## config.mk

```make
export PLATFORM = ihp-sg13g2
export DESIGN_NAME = fp_add_align
export DESIGN_NICKNAME = d
export VERILOG_FILES = /design/src/rtl/fp_add_pkg.sv /design/src/rtl/fp_rshift_sticky.sv /design/src/rtl/fp_add_align.sv
export SDC_FILE = /design/constraint.sdc
export NUM_CORES = 1
export LEC_CHECK = 0
export BUFFER_PORTS_ARGS = -buffer_cell sg13g2_buf_2
export CAP_MARGIN = 40
export CORE_MARGIN = 18
export CORE_UTILIZATION = 40
export CTS_BUF_LIST = sg13g2_buf_8
export DETAILED_ROUTE_END_ITERATION = 7
export SLEW_MARGIN = 20
export SYNTH_ARGS = -nofsm -noshare
export SYNTH_HDL_FRONTEND = slang
export SYNTH_SLANG_ARGS = --single-unit
```

## constraint.sdc

```tcl
create_clock -name clk -period 2.21 [get_ports clk]
set_input_delay 0.1105 -clock clk [delete_from_list [all_inputs] [get_ports clk]]
set_output_delay 0.1105 -clock clk [all_outputs]
set_load 0.03 [all_outputs]
```

## src/rtl/fp_add_pkg.sv

```systemverilog
// Shared constants and types for the single-precision FP adder pipeline.
// Used by the alignment, exponent-update and rounding stages.
package fp_add_pkg;

  localparam int unsigned EXP_W   = 8;
  localparam int unsigned FRAC_W  = 23;
  localparam int unsigned MANT_W  = 1 + FRAC_W + 3;
  localparam int unsigned SHAMT_W = 5;

  localparam int unsigned      EXP_BIAS = 127;
  localparam logic [EXP_W-1:0] EXP_MAX  = 8'hFF;
  localparam logic [31:0]      QNAN     = 32'h7FC0_0000;

  typedef struct packed {
    logic              sign;
    logic [EXP_W-1:0]  eff_exp;
    logic [MANT_W-1:0] mant;
    logic              is_nan;
    logic              is_inf;
  } fp_unpacked_t;

  typedef struct packed {
    logic [EXP_W-1:0]   exp_max;
    logic [MANT_W-1:0]  mant_big;
    logic [MANT_W-1:0]  mant_small_raw;
    logic [SHAMT_W-1:0] shamt;
    logic               sign_big;
    logic               eff_sub;
    logic               swapped;
    logic               nan_flag;
    logic               inf_flag;
  } align_s1_t;

  typedef struct packed {
    logic [EXP_W-1:0]  exp_max;
    logic [MANT_W-1:0] mant_big;
    logic [MANT_W-1:0] mant_small;
    logic              sign_big;
    logic              eff_sub;
    logic              swapped;
    logic              nan_flag;
    logic              inf_flag;
  } align_out_t;

  // Denormals and zero take effective exponent 1 with no hidden bit.
  function automatic fp_unpacked_t fp_unpack(input logic [31:0] v, input logic flip_sign);
    fp_unpacked_t u;
    logic [EXP_W-1:0]  e;
    logic [FRAC_W-1:0] f;
    e         = v[FRAC_W +: EXP_W];
    f         = v[FRAC_W-1:0];
    u.sign    = v[31] ^ flip_sign;
    u.eff_exp = (e == '0) ? EXP_W'(1) : e;
    u.mant    = {(e != '0), f, 3'b000};
    u.is_nan  = (e == EXP_MAX) && (f != '0);
    u.is_inf  = (e == EXP_MAX) && (f == '0);
    return u;
  endfunction

endpackage

```

## src/rtl/fp_rshift_sticky.sv

```systemverilog
// Combinational logarithmic right shifter; bits shifted out are OR-ed into bit 0.
module fp_rshift_sticky
  import fp_add_pkg::*;
(
  input  logic [MANT_W-1:0]  i_data,
  input  logic [SHAMT_W-1:0] i_shamt,
  output logic [MANT_W-1:0]  o_data
);

  logic [MANT_W-1:0] w_val;
  logic [MANT_W-1:0] w_mask;
  logic              w_sticky;

  always_comb begin
    w_val    = i_data;
    w_mask   = '0;
    w_sticky = 1'b0;
    for (int k = 0; k < int'(SHAMT_W); k++) begin
      if (i_shamt[k]) begin
        w_mask   = ~({MANT_W{1'b1}} << (1 << k));
        w_sticky = w_sticky | (|(w_val & w_mask));
        w_val    = w_val >> (1 << k);
      end
    end
    o_data = {w_val[MANT_W-1:1], w_val[0] | w_sticky};
  end

endmodule

```

## src/rtl/fp_add_align.sv

```systemverilog
// FP adder pre-alignment: unpack/classify/swap in stage 1, sticky right shift in stage 2.
// Both stages are registered with a valid/ready handshake and no skid buffer.
module fp_add_align
  import fp_add_pkg::*;
(
  input  logic              clk,
  input  logic              rst_n,
  input  logic              in_valid,
  output logic              in_ready,
  input  logic [31:0]       op_a,
  input  logic [31:0]       op_b,
  input  logic              sub,
  output logic              out_valid,
  input  logic              out_ready,
  output logic [EXP_W-1:0]  exp_max,
  output logic [MANT_W-1:0] mant_big,
  output logic [MANT_W-1:0] mant_small,
  output logic              sign_big,
  output logic              eff_sub,
  output logic              swapped,
  output logic              nan_flag,
  output logic              inf_flag
);

  fp_unpacked_t       w_ua, w_ub, w_big, w_small;
  logic               w_swap;
  logic [EXP_W:0]     w_diff;
  logic [SHAMT_W-1:0] w_shamt;
  align_s1_t          w_s1_d;
  logic [MANT_W-1:0]  w_mant_small_sh;
  logic               w_s2_adv;

  logic       r_s1_valid;
  align_s1_t  r_s1;
  logic       r_out_valid;
  align_out_t r_out;

  always_comb begin
    w_ua    = fp_unpack(op_a, 1'b0);
    w_ub    = fp_unpack(op_b, sub);
    // Ties keep A first.
    w_swap  = {w_ub.eff_exp, op_b[FRAC_W-1:0]} > {w_ua.eff_exp, op_a[FRAC_W-1:0]};
    w_big   = w_swap ? w_ub : w_ua;
    w_small = w_swap ? w_ua : w_ub;
    w_diff  = {1'b0, w_big.eff_exp} - {1'b0, w_small.eff_exp};
    w_shamt = (w_diff >= (EXP_W+1)'(MANT_W)) ? SHAMT_W'(MANT_W) : w_diff[SHAMT_W-1:0];

    w_s1_d                = '0;
    w_s1_d.exp_max        = w_big.eff_exp;
    w_s1_d.mant_big       = w_big.mant;
    w_s1_d.mant_small_raw = w_small.mant;
    w_s1_d.shamt          = w_shamt;
    w_s1_d.sign_big       = w_big.sign;
    w_s1_d.eff_sub        = w_ua.sign ^ w_ub.sign;
    w_s1_d.swapped        = w_swap;
    w_s1_d.nan_flag       = w_ua.is_nan | w_ub.is_nan |
                            (w_ua.is_inf & w_ub.is_inf & (w_ua.sign ^ w_ub.sign));
    w_s1_d.inf_flag       = (w_ua.is_inf | w_ub.is_inf) & ~w_s1_d.nan_flag;
  end

  assign w_s2_adv = !r_out_valid || out_ready;
  assign in_ready = !r_s1_valid || w_s2_adv;

  always_ff @(posedge clk or negedge rst_n) begin
    if (!rst_n) begin
      r_s1_valid <= 1'b0;
      r_s1       <= '0;
    end else if (in_ready) begin
      r_s1_valid <= in_valid;
      if (in_valid) r_s1 <= w_s1_d;
    end
  end

  fp_rshift_sticky u_rshift (
    .i_data  (r_s1.mant_small_raw),
    .i_shamt (r_s1.shamt),
    .o_data  (w_mant_small_sh)
  );

  always_ff @(posedge clk or negedge rst_n) begin
    if (!rst_n) begin
      r_out_valid <= 1'b0;
      r_out       <= '0;
    end else if (w_s2_adv) begin
      r_out_valid <= r_s1_valid;
      if (r_s1_valid) begin
        r_out.exp_max    <= r_s1.exp_max;
        r_out.mant_big   <= r_s1.mant_big;
        r_out.mant_small <= w_mant_small_sh;
        r_out.sign_big   <= r_s1.sign_big;
        r_out.eff_sub    <= r_s1.eff_sub;
        r_out.swapped    <= r_s1.swapped;
        r_out.nan_flag   <= r_s1.nan_flag;
        r_out.inf_flag   <= r_s1.inf_flag;
      end
    end
  end

  assign out_valid  = r_out_valid;
  assign exp_max    = r_out.exp_max;
  assign mant_big   = r_out.mant_big;
  assign mant_small = r_out.mant_small;
  assign sign_big   = r_out.sign_big;
  assign eff_sub    = r_out.eff_sub;
  assign swapped    = r_out.swapped;
  assign nan_flag   = r_out.nan_flag;
  assign inf_flag   = r_out.inf_flag;

endmodule

```

==> summary.md, run 1 <==
| Metric | Value |
|---|---|
| Status | `complete, but fails checks` |
| Vias per inst | `6.42` |
| Share of layout cells above drive strength 1 | `0.187` |
| Crit-path max FO | `8` |
| Min-delay worst type | `input pin to async pin` |
| Synthesized flop and latch total | `132` |
| CTS tree | `built` |
| RSZ-0062 raised after global routing | `no` |
| Sw frac | `0.250` |
| Synthesized cell area | `0.0155 mm²` |
| Seq pwr share | `0.475` |
| Core Region | `0.0378 mm²` |
| Pre-antenna DRT Iters | `4` |
| Fmax | `0.530 GHz` |
| DRC viols | `0` |
| Total GRT Usage | `0.0832` |
| Port bufs | `134` |
| Routed WL per cell | `30.6 µm` |
| Final WL | `33900 µm` |
| Gr ovfl total | `0` |
| CP startpoint kind | `register` |
| Synth warnings | `1` |
| Die Y | `233 µm` |
| Pwr Total | `8590 µW` |
| Crit path kind | `register to register` |
| Sequential share of the synthesized area | `0.418` |
| Initial DRC Count | `447` |
| Routability cong. | `0.536` |
| Die W | `233 µm` |
| CP most frequent cell | `mux2_1` |
| CTS Buf Count | `49` |
| Starting density of the core | `0.409` |
| Worst skew pair latency | `300 ps` |
| Vias | `7117` |
| Post-CTS setup buffers | `0` |
| CTS sink cnt | `132` |
| Pins over their slew limit | `0` |
| Cell Rows | `51` |
| # nets final | `1176` |
| Multi-input gate area | `0.00778 mm²` |
| Register area | `0.00647 mm²` |
| Yosys cell types | `40` |
| Worst-path cell chain | `buf_1 > mux2_1 > mux2_1 > mux2_1 > nor2_1 > a21oi_1 > nor4_1 > nand4_1 > a221oi_1 > o21ai_1` |
| Num ports | `138` |
| Final setup vio count | `0` |
| Comb pwr share | `0.242` |
| Root Buffer | `buf_8` |
| Dpl hpwl | `27300 µm` |
| Buf/Inv on CP | `1` |
| Critical Path Max Stage Delay | `290 ps` |
| Mean area per synthesized cell | `17.2 µm²` |
| Area Growth Syn to Fin | `14.3%` |
| Largest net degree at the start of global routing | `17` |
| Global-route wire length before repair | `52500 µm` |
| Tapcells | `0` |
| Failing checks | `max-fanout violations` |
| Tcrit/Tclk final | `0.854` |
| DP Area | `0.0165 mm²` |
| Peak supply drop | `16.5 mV` |
| Initial antenna violation count | `0` |
| Worst-path clk slew | `30 ps` |
| DRT antenna net count | `0` |
| Pwr dens | `485 mW/mm²` |
| Flop2flop setup slack | `320 ps` |
| Slew @ Worst Pin | `331 ps` |
| Max clock buf depth | `3` |
| Final min period | `1890 ps` |
| Crit path DAT | `2070 ps` |
| Design area | `0.0177 mm²` |
| Critical path's top delay family | `multiplexers` |
| H-tree Lvls | `5` |
| Worst path slowest cell | `dfrbpq_1` |
| Critical Path Sink Type | `register` |
| Final clock skew | `6.61 ps` |
| Max Cap Viol | `0` |
| Cell Int Power | `6440 µW` |
| Die footprint | `0.0542 mm²` |
| # fillers | `2262` |
| Clock network fraction of design power | `0.283` |
| Required time worst endpoint | `2390 ps` |
| Final Hold Fails | `0` |
| Psw | `2150 µW` |
| Synth Flop Type | `dfrbpq_1` |
| Max-fanout violation count | `1` |
| Slew margin rel. | `0.868` |
| Mapped Cells | `902` |
| Diode count | `0` |
| Static Leak | `1.36 µW` |
| Setup tns final | `0 ps` |
| Number of global-route vias before repair | `7515` |
==> path summary, 6_finish.rpt <==
| check | endpoint | from | cells past startpoint |
|---|---|---|---|
| setup reg to reg | mant_small[0] | r_s1[6] | 10 |
| setup / recovery | mant_small[0] | r_s1[6] | 10 |
| max in group asynchronous | swapped | rst_n | 4 |
| min in group clk | out_valid | out_ready | 3 |
| hold reg to reg | mant_small[0] | mant_small[0] | 2 |
| hold / removal | r_s1[53] | rst_n | 1 |
==> power groups by stage <==
stage / registers (µW) / logic (µW) / clock network [µW]
final: 4080 / 2080 / 2430
after global routing: 4130 / 2280 / 2580
after CTS: 4090 / 2090 / 2450
after detailed placement: 4110 / 2080 / 0
after global placement: 4110 / 2060 / 0
after floorplan: 4280 / 1260 / 0
==> worst register-to-register path: cells and delay by family, from the launching register on <==
kind	cells	stage delay (ps)
compound gates	3	340
buf+inv	1	230
flops	1	290
mux	3	490
simple gates	3	430
==> area by class of cell <==
cell class,instances,area share
inverters,49,0.0151
clock inverters,4,0.00123
repair buffers,232,0.112
multi-input cells,640,0.440
clock buffers,49,0.0653
flip-flops and latches,132,0.365
tie cells,3,0.00123
==> cell families (layout without fill, tap and decap cells) <==
kind of cell           after synthesis  after routing  synth area share
buffers and inverters              129            334            0.0793
AO/OA/AOI/OAI                      183            183             0.119
multiplexers                       184            184             0.216
flip-flops                         132            132             0.418
AND/OR/NAND/NOR                    248            248             0.144
XOR/XNOR                            25             25            0.0234
other                                1              3          0.000469
==> metal layers <==
metal | routed length, µm | vias to the layer above | global-route usage
Metal1 | - | 3685 | -
Metal4 | 904 | 0 | 0.000724
Metal2 | 17800 | 3299 | 0.205
Metal3 | 15300 | 133 | 0.135
Metal5 | 0 | - | 0
==> cell usage after synthesis (2+ instances only) <==
master,count,share of area
inv_1,49,0.017
a22oi_1,31,0.022
xor2_1,8,0.0075
or2_1,2,0.0012
nand2b_1,32,0.019
a21oi_1,40,0.023
dfrbpq_1,132,0.42
and2_1,6,0.0035
o21ai_1,85,0.050
buf_8,10,0.015
and3_1,4,0.0033
buf_2,8,0.0047
xnor2_1,17,0.016
buf_16,4,0.012
nand3_1,5,0.0029
a221oi_1,13,0.012
mux2_2,3,0.0039
a21oi_2,2,0.0019
nor4_1,23,0.016
nor3_2,2,0.0021
mux2_1,181,0.21
nand2_1,79,0.037
nand4_1,14,0.0098
buf_4,7,0.0066
nand3b_1,7,0.0057
nor3_1,8,0.0047
nor2b_1,19,0.011
a21o_1,12,0.0098
nor2_1,35,0.016
nor4_2,3,0.0042
or3_1,2,0.0016
buf_1,51,0.024
==> placed cells by master, fill, tap and decap left out, types with 2 or more instances in the layout <==
| master | Yosys | final |
|---|---|---|
| nand3b_1 | 7 | 7 |
| nor2b_1 | 19 | 19 |
| buf_1 | 51 | 90 |
| nand2_1 | 79 | 79 |
| dfrbpq_1 | 132 | 132 |
| nand3_1 | 5 | 5 |
| or3_1 | 2 | 2 |
| a221oi_1 | 13 | 13 |
| o21ai_1 | 85 | 85 |
| nor4_2 | 3 | 3 |
| a22oi_1 | 31 | 31 |
| buf_2 | 8 | 137 |
| tielo | 1 | 3 |
| a21oi_2 | 2 | 2 |
| xnor2_1 | 17 | 17 |
| a21oi_1 | 40 | 40 |
| a21o_1 | 12 | 12 |
| nand4_1 | 14 | 14 |
| and3_1 | 4 | 4 |
| mux2_1 | 181 | 181 |
| inv_1 | 49 | 53 |
| or2_1 | 2 | 2 |
| buf_4 | 7 | 2 |
| mux2_2 | 3 | 3 |
| xor2_1 | 8 | 8 |
| nor2_1 | 35 | 35 |
| nor4_1 | 23 | 23 |
| nor3_1 | 8 | 8 |
| and2_1 | 6 | 6 |
| nand2b_1 | 32 | 32 |
| buf_8 | 10 | 51 |
| nor3_2 | 2 | 2 |
==> flip-flops by register name, indices dropped and copies added (netlist names), 8 cells and up <==
register,cells
mant_big,24
mant_small,27
exp_max,8
r_s1,66
==> stage by stage <==
| stage | utilization | std cells | hold slack (ps) | worst slack, ps |
|---|---|---|---|---|
| after floorplan | - | 904 | 207 | 320 |
| after global placement | 0.436 | 1055 | 274 | 86.7 |
| after detailed placement | 0.436 | 1055 | 277 | 88.6 |
| after CTS | 0.468 | 1109 | 42.2 | 328 |
| after global routing | 0.468 | 1109 | 31.5 | 106 |
| final | 0.468 | 1109 | 48.1 | 323 |
==> timing repair <==
action | CTS | global route
gates resized for setup | 0 | 0
endpoints found under the hold margin | 1 | 0
hold buffers | 1 | 0
(Power assumes the default switching activity.)
==> run 2, diff against run 1 <==
- CORE_ASPECT_RATIO: default -> 2
- clock period: 2.21 -> 2.2 ns (I/O delays scaled with it)
==> run 2 against run 1 <==
First-iteration DRC count decreased by 0.45%. Power increased by 0.52%. The flow still finishes with violations (max-fanout violations). Via count increased by 3.2%. Die area grew 1.6%. Global-route usage increased by 0.28 points. Combinational power barely moved. Clock-buffer cell count unchanged. Hold slack improved by 11 ps. Critical endpoint unchanged.
==> summary.md, run 2 (same netlist as run 1, synthesis figures left out) <==
| Metric | Value |
|---|---|
| Status | `complete, but fails checks` |
| Failing checks | `max-fanout violations` |
| Dpl hpwl | `28600 µm (+4.9%)` |
| DRC viols | `0 (unchanged)` |
| Setup crit end | `mant_small[0]` |
| RSZ-0062 raised after global routing | `no` |
| Biggest regs | `r_s1: 66 flops, mant_small: 27 flops, mant_big: 24 flops` |
| Design area | `0.0178 mm² (+0.41%)` |
| Final std cells w/o fill | `1118 (+0.81%)` |
| Worst skew pair latency | `310 ps (about the same)` |
| Final Hold Fails | `0 (unchanged)` |
| Pwr Total | `8640 µW (+0.52%)` |
| Max-fanout violation count | `1 (unchanged)` |
| Worst-path clk slew | `30 ps (about the same)` |
| Min-delay worst type | `input pin to register` |
| Vias per inst | `6.57 (+2.4%)` |
| # nets final | `1185 (+0.77%)` |
| Core Region | `0.0383 mm² (+1.1%)` |
| Worst path slowest cell | `dfrbpq_1` |
| CP startpoint kind | `register` |
| Post-CTS setup buffers | `0 (unchanged)` |
| Comb pwr share | `0.244 (+0.002)` |
| Initial DRC Count | `445 (-0.45%)` |
| Largest Register | `r_s1` |
| Critical path's top delay family | `multiplexers` |
| CTS sink cnt | `132 (unchanged)` |
| Largest net degree at the start of global routing | `17 (unchanged)` |
| Seq pwr share | `0.475 (about the same)` |
| Routed WL per cell | `31.3 µm (+2.3%)` |
| Pwr dens | `486 mW/mm² (+0.11%)` |
| H-tree Lvls | `5 (unchanged)` |
| DR WL Metal3 | `13500 µm (-12%)` |
| Root Buffer | `buf_8` |
| Crit-path max FO | `8 (unchanged)` |
| Critical Path Max Stage Delay | `300 ps (about the same)` |
| Commonest cells after routing, fill and taps aside | `mux2_1 (181), buf_2 (146), dfrbpq_1 (132)` |
| Cts hold-fix bufs | `1 (unchanged)` |
| Psw | `2150 µW (+0.11%)` |
| Worst-path cell chain | `buf_1 > buf_1 > buf_1 > mux2_1 > mux2_1 > mux2_1 > mux2_1 > nor4_1 > nand4_1 > a221oi_1 > o21ai_1` |
| Num ports | `138 (unchanged)` |
| Critical Path Sink Type | `register` |
| Sw frac | `0.249 (-0.00101)` |
| Tcrit/Tclk final | `0.911 (+0.0572)` |
| Fin util | `0.464 (-0.00338)` |
| Post-CTS resize count | `0 (unchanged)` |
| Most common cell after layout, fill and taps aside | `mux2_1` |
| Fmax | `0.499 GHz (-5.8%)` |
| Cell Rows | `73 (+43%)` |
| Final setup vio count | `0 (unchanged)` |
| Initial antenna violation count | `0 (unchanged)` |
| Pre-antenna DRT Iters | `4 (unchanged)` |
| Max clock buf depth | `3 (unchanged)` |
| Final min period | `2000 ps (+117 ps)` |
| Total GRT Usage | `0.0860 (+0.00278)` |
| CTS tree | `built` |
| Diode count | `0 (unchanged)` |
| Static Leak | `1.38 µW (+1.2%)` |
| Clock network fraction of design power | `0.281 (-0.002)` |
| Register-to-Register Path Depth | `11 (+1)` |
| Vias | `7346 (+3.2%)` |
| Flop2flop setup slack | `200 ps (-130 ps)` |
| DRT antenna net count | `0 (unchanged)` |
| Number of global-route vias before repair | `7327 (-2.5%)` |
| Crit path DAT | `2190 ps (+120 ps)` |
| Die W | `175 µm (-25%)` |
| Max reg flops | `66 (unchanged)` |
| Gr ovfl total | `0 (unchanged)` |
| Slew @ Worst Pin | `396 ps (+64.4 ps)` |
| Setup tns final | `0 ps (unchanged)` |
| Metal4 routed WL | `2030 µm (+120%)` |
| Cell Int Power | `6490 µW (+0.65%)` |
| Slew margin rel. | `0.842 (-0.0257)` |
| Area Growth Syn to Fin | `14.8%` |
| Routability cong. | `0.539 (+0.52%)` |
| Max Cap Viol | `0 (unchanged)` |
| FF-to-FF Start | `r_s1[6]` |
| Tapcells | `0 (unchanged)` |
| Port bufs | `134 (unchanged)` |
| DP Area | `0.0166 mm² (+0.44%)` |
| Die footprint | `0.0550 mm² (+1.6%)` |
| Global-route wire length before repair | `52200 µm (-0.64%)` |
| Critical Path Start | `r_s1[6]` |
| CTS Buf Count | `49 (unchanged)` |
| Cell count along the critical path | `11 (+1)` |
| Starting density of the core | `0.405 (-0.00462)` |
| Pins over their slew limit | `0 (unchanged)` |
| CP most frequent cell | `mux2_1` |
| Placed insts | `1064 (+0.85%)` |
| Required time worst endpoint | `2380 ps (about the same)` |
| Final WL | `35000 µm (+3.1%)` |
| Wl on Metal2 | `19400 µm (+9.4%)` |
| Final clock skew | `10.9 ps (+4.24 ps)` |
| Buf/Inv on CP | `3 (+2)` |
| Die Y | `314 µm (+35%)` |
| Peak supply drop | `5.46 mV (-67%)` |
| Share of layout cells above drive strength 1 | `0.193 (+0.00655)` |
| Crit path kind | `register to register` |
| RR Endpoint | `mant_small[0]` |
## run 2: cell types whose count changed in the layout (fill, tap and decap cells not counted)
cell,delta
buf_2,+9
buf_4,+1
buf_8,-1
## run 2: worst min path at each step
stage,from,slack (ps),to,cells past startpoint
2_1_floorplan,rst_n,210,eff_sub,0
3_3_place_gp,mant_small[1],270,mant_small[1],2
3_5_place_dp,mant_small[0],280,mant_small[0],2
4_1_cts,op_a[30],30,r_s1[71],3
5_1_grt,op_a[30],30,r_s1[71],3
6_report,op_a[30],60,r_s1[71],3
## run 2: metal layers
layer / GRT usage / part of all wire
Metal2: 0.238 / 0.56
Metal3: 0.118 / 0.39
Metal4: 0.00345 / 0.058
Metal5: 0 / 0
## run 2: power by group through the flow
| stage | registers (µW) | logic [µW] | clock network [µW] |
|---|---|---|---|
| 6_report | 4100 | 2110 | 2430 |
| 5_1_grt | 4150 | 2280 | 2580 |
| 4_1_cts | 4110 | 2120 | 2460 |
| 3_5_place_dp | 4130 | 2110 | 0 |
| 3_3_place_gp | 4130 | 2090 | 0 |
| 2_1_floorplan | 4300 | 1270 | 0 |
## run 2: final cells by class
| type | count | area [µm²] |
|---|---|---|
| tie cells | 3 | 21.8 |
| fillers | 2321 | 20500 |
| multi-input cells | 640 | 7780 |
| clock buffers | 49 | 1160 |
| clock inverters | 4 | 21.8 |
| repair buffers | 241 | 2060 |
| flip-flops and latches | 132 | 6470 |
| inverters | 49 | 267 |
## run 2: worst reg2reg max path, stage delays in order (launching register included)
cell and delay, ps:
dfrbpq_1 300, buf_1 130, buf_1 130, buf_1 100, mux2_1 180, mux2_1 150
mux2_1 150, mux2_1 180, nor4_1 170, nand4_1 160, a221oi_1 160, o21ai_1 70
## run 2: through the flow
stage / hold WS (ps) / worst slack [ps]
floorplan: 207 / 310
global placement: 274 / 71.2
detailed placement: 275 / 38.4
CTS: 26.9 / 200
global route: 29.9 / 23.9
finish: 59.6 / 196
==> run 3, diff against run 2 <==
- MAX_ROUTING_LAYER: default -> Metal4
==> run 3 against run 2 <==
The flow still finishes with violations (max-fanout violations). Register-to-register slack got worse by 30 ps. Power about the same. Sequential share of layout area is the same. Via count is 0.20% lower. Global-route usage grew 3.4 points. Die area stayed put. Sequential cell count unchanged. Clock skew fell by 0.79 ps. Highest routed layer unchanged. Critical path type unchanged.
==> summary.md, run 3 (same netlist as run 1, synthesis figures left out) <==
| Metric | Value |
|---|---|
| Status | `complete, but fails checks` |
| Failing checks | `max-fanout violations` |
| CP startpoint kind | `register` |
| Max clock buf depth | `3 (unchanged)` |
| Gr ovfl total | `0 (unchanged)` |
| Commonest cells after routing, fill and taps aside | `mux2_1 (181), buf_2 (146), dfrbpq_1 (132)` |
| Total GRT Usage | `0.120 (+0.0336)` |
| Area Growth Syn to Fin | `14.8% (unchanged)` |
| Final WL | `35100 µm (+0.28%)` |
| Pre-antenna DRT Iters | `4 (unchanged)` |
| Critical Path Sink Type | `register` |
| Final min period | `2030 ps (+26.4 ps)` |
| Pins over their slew limit | `0 (unchanged)` |
| Die W | `175 µm (unchanged)` |
| Final setup vio count | `0 (unchanged)` |
| Worst slack, placed | `38.4 ps (unchanged)` |
| Cts hold-fix bufs | `1 (unchanged)` |
| Most common cell after layout, fill and taps aside | `mux2_1` |
| Final Hold Fails | `0 (unchanged)` |
| Global-route wire length before repair | `52400 µm (+0.32%)` |
| Required time worst endpoint | `2380 ps (about the same)` |
| Tapcells | `0 (unchanged)` |
| Pwr Total | `8640 µW (about the same)` |
| Crit-path max FO | `8 (unchanged)` |
| Static Leak | `1.38 µW (unchanged)` |
| CTS tree | `built` |
| Max-fanout violation count | `1 (unchanged)` |
| Min-delay worst type | `input pin to register` |
| DRC viols | `0 (unchanged)` |
| Number of global-route vias before repair | `7346 (+0.26%)` |
| Vias | `7331 (-0.20%)` |
| Final clock skew | `10.1 ps (-0.788 ps)` |
| Max reg flops | `66 (unchanged)` |
| Worst skew pair latency | `310 ps (about the same)` |
| Peak supply drop | `5.44 mV (-0.34%)` |
| Post-CTS setup buffers | `0 (unchanged)` |
| Root Buffer | `buf_8` |
| DR WL Metal3 | `13500 µm (+0.27%)` |
| Crit path DAT | `2210 ps (+20 ps)` |
| Starting density of the core | `0.405 (unchanged)` |
| Cell Rows | `73 (unchanged)` |
| Slew @ Worst Pin | `401 ps (+4.92 ps)` |
| Core Region | `0.0383 mm² (unchanged)` |
| Crit path kind | `register to register` |
| Initial DRC Count | `490 (+10%)` |
| RSZ-0062 raised after global routing | `no` |
| Dpl hpwl | `28600 µm (unchanged)` |
| # nets final | `1185 (unchanged)` |
| Largest net degree at the start of global routing | `17 (unchanged)` |
| Metal4 routed WL | `1880 µm (-7.4%)` |
| Initial antenna violation count | `0 (unchanged)` |
| Diode count | `0 (unchanged)` |
| Vias per inst | `6.56 (-0.20%)` |
| Die Y | `314 µm (unchanged)` |
| Worst-path clk slew | `30 ps (about the same)` |
| CTS sink cnt | `132 (unchanged)` |
| Worst setup margin | `169 ps (-26.4 ps)` |
| Post-CTS resize count | `0 (unchanged)` |
| Fmax | `0.492 GHz (-1.3%)` |
| Routability cong. | `0.672 (+25%)` |
| H-tree Lvls | `5 (unchanged)` |
| Largest Register | `r_s1` |
| Die footprint | `0.0550 mm² (unchanged)` |
| Max Cap Viol | `0 (unchanged)` |
| # fillers | `2321 (unchanged)` |
| CTS Buf Count | `49 (unchanged)` |
| Port bufs | `134 (unchanged)` |
| Setup tns final | `0 ps (unchanged)` |
| Pwr dens | `486 mW/mm² (about the same)` |
| Routed WL per cell | `31.4 µm (+0.28%)` |
| Biggest regs | `r_s1: 66 flops, mant_small: 27 flops, mant_big: 24 flops` |
| Wl on Metal2 | `19600 µm (+1.1%)` |
| Share of layout cells above drive strength 1 | `0.193 (unchanged)` |
| Slew margin rel. | `0.840 (-0.00196)` |
| Num ports | `138 (unchanged)` |
| Tcrit/Tclk final | `0.923 (+0.0120)` |
| DRT antenna net count | `0 (unchanged)` |
-- run 3: cell counts in the layout (fill, tap and decap cells not counted) --
Identical to the previous run, type by type.
-- run 3: layout make-up --
type                            count  area (µm²)  share of cell area
Multi-Input combinational cell    640        7780               0.438
Sequential cell                   132        6470               0.364
Timing Repair Buffer              241        2060               0.116
Clock buffer                       49        1160              0.0650
Inverter                           49         267              0.0150
Clock inverter                      4        21.8             0.00122
Tie cell                            3        21.8             0.00122
-- run 3: power breakdown --
| group | internal (µW) | switching [µW] |
|---|---|---|
| combinational | 969 | 1140 |
| sequential | 3890 | 209 |
| clock | 1630 | 798 |
| total | 6490 | 2150 |
-- run 3: worst paths after layout --
kind	start	endpoint	slack (ps)	cells after the start
worst max register to register	r_s1[6]	mant_small[0]	170	11
worst min register to register	mant_small[0]	mant_small[0]	280	2
max in group asynchronous	rst_n	mant_big[18]	1420	4
worst min-delay path	out_ready	out_valid	60	3
worst max-delay path	r_s1[6]	mant_small[0]	170	11
min in group asynchronous	rst_n	mant_small[23]	180	2
-- run 3: metal layers --
metal,vias to the layer above,share of wire,GRT usage
Metal5,-,0,-
Metal3,243,0.39,0.118
Metal1,3710,-,-
Metal4,0,0.054,0.00345
Metal2,3378,0.56,0.238
-- run 3: per-stage QoR --
step,util,hold WS [ps],std cells,cell area (µm²)
floorplan,-,207,904,15500
global placement,0.433,274,1063,16600
detailed placement,0.433,275,1064,16600
CTS,0.464,26.9,1118,17800
global route,0.464,35.9,1118,17800
finish,0.464,57.8,1118,17800
-- run 3: worst max-delay path, stage by stage, from the launching register on --
cell and delay [ps]:
dfrbpq_1 300, buf_1 130, buf_1 130, buf_1 100, mux2_1 180, mux2_1 150, mux2_1 150, mux2_1 180
nor4_1 170, nand4_1 170, a221oi_1 170, o21ai_1 70
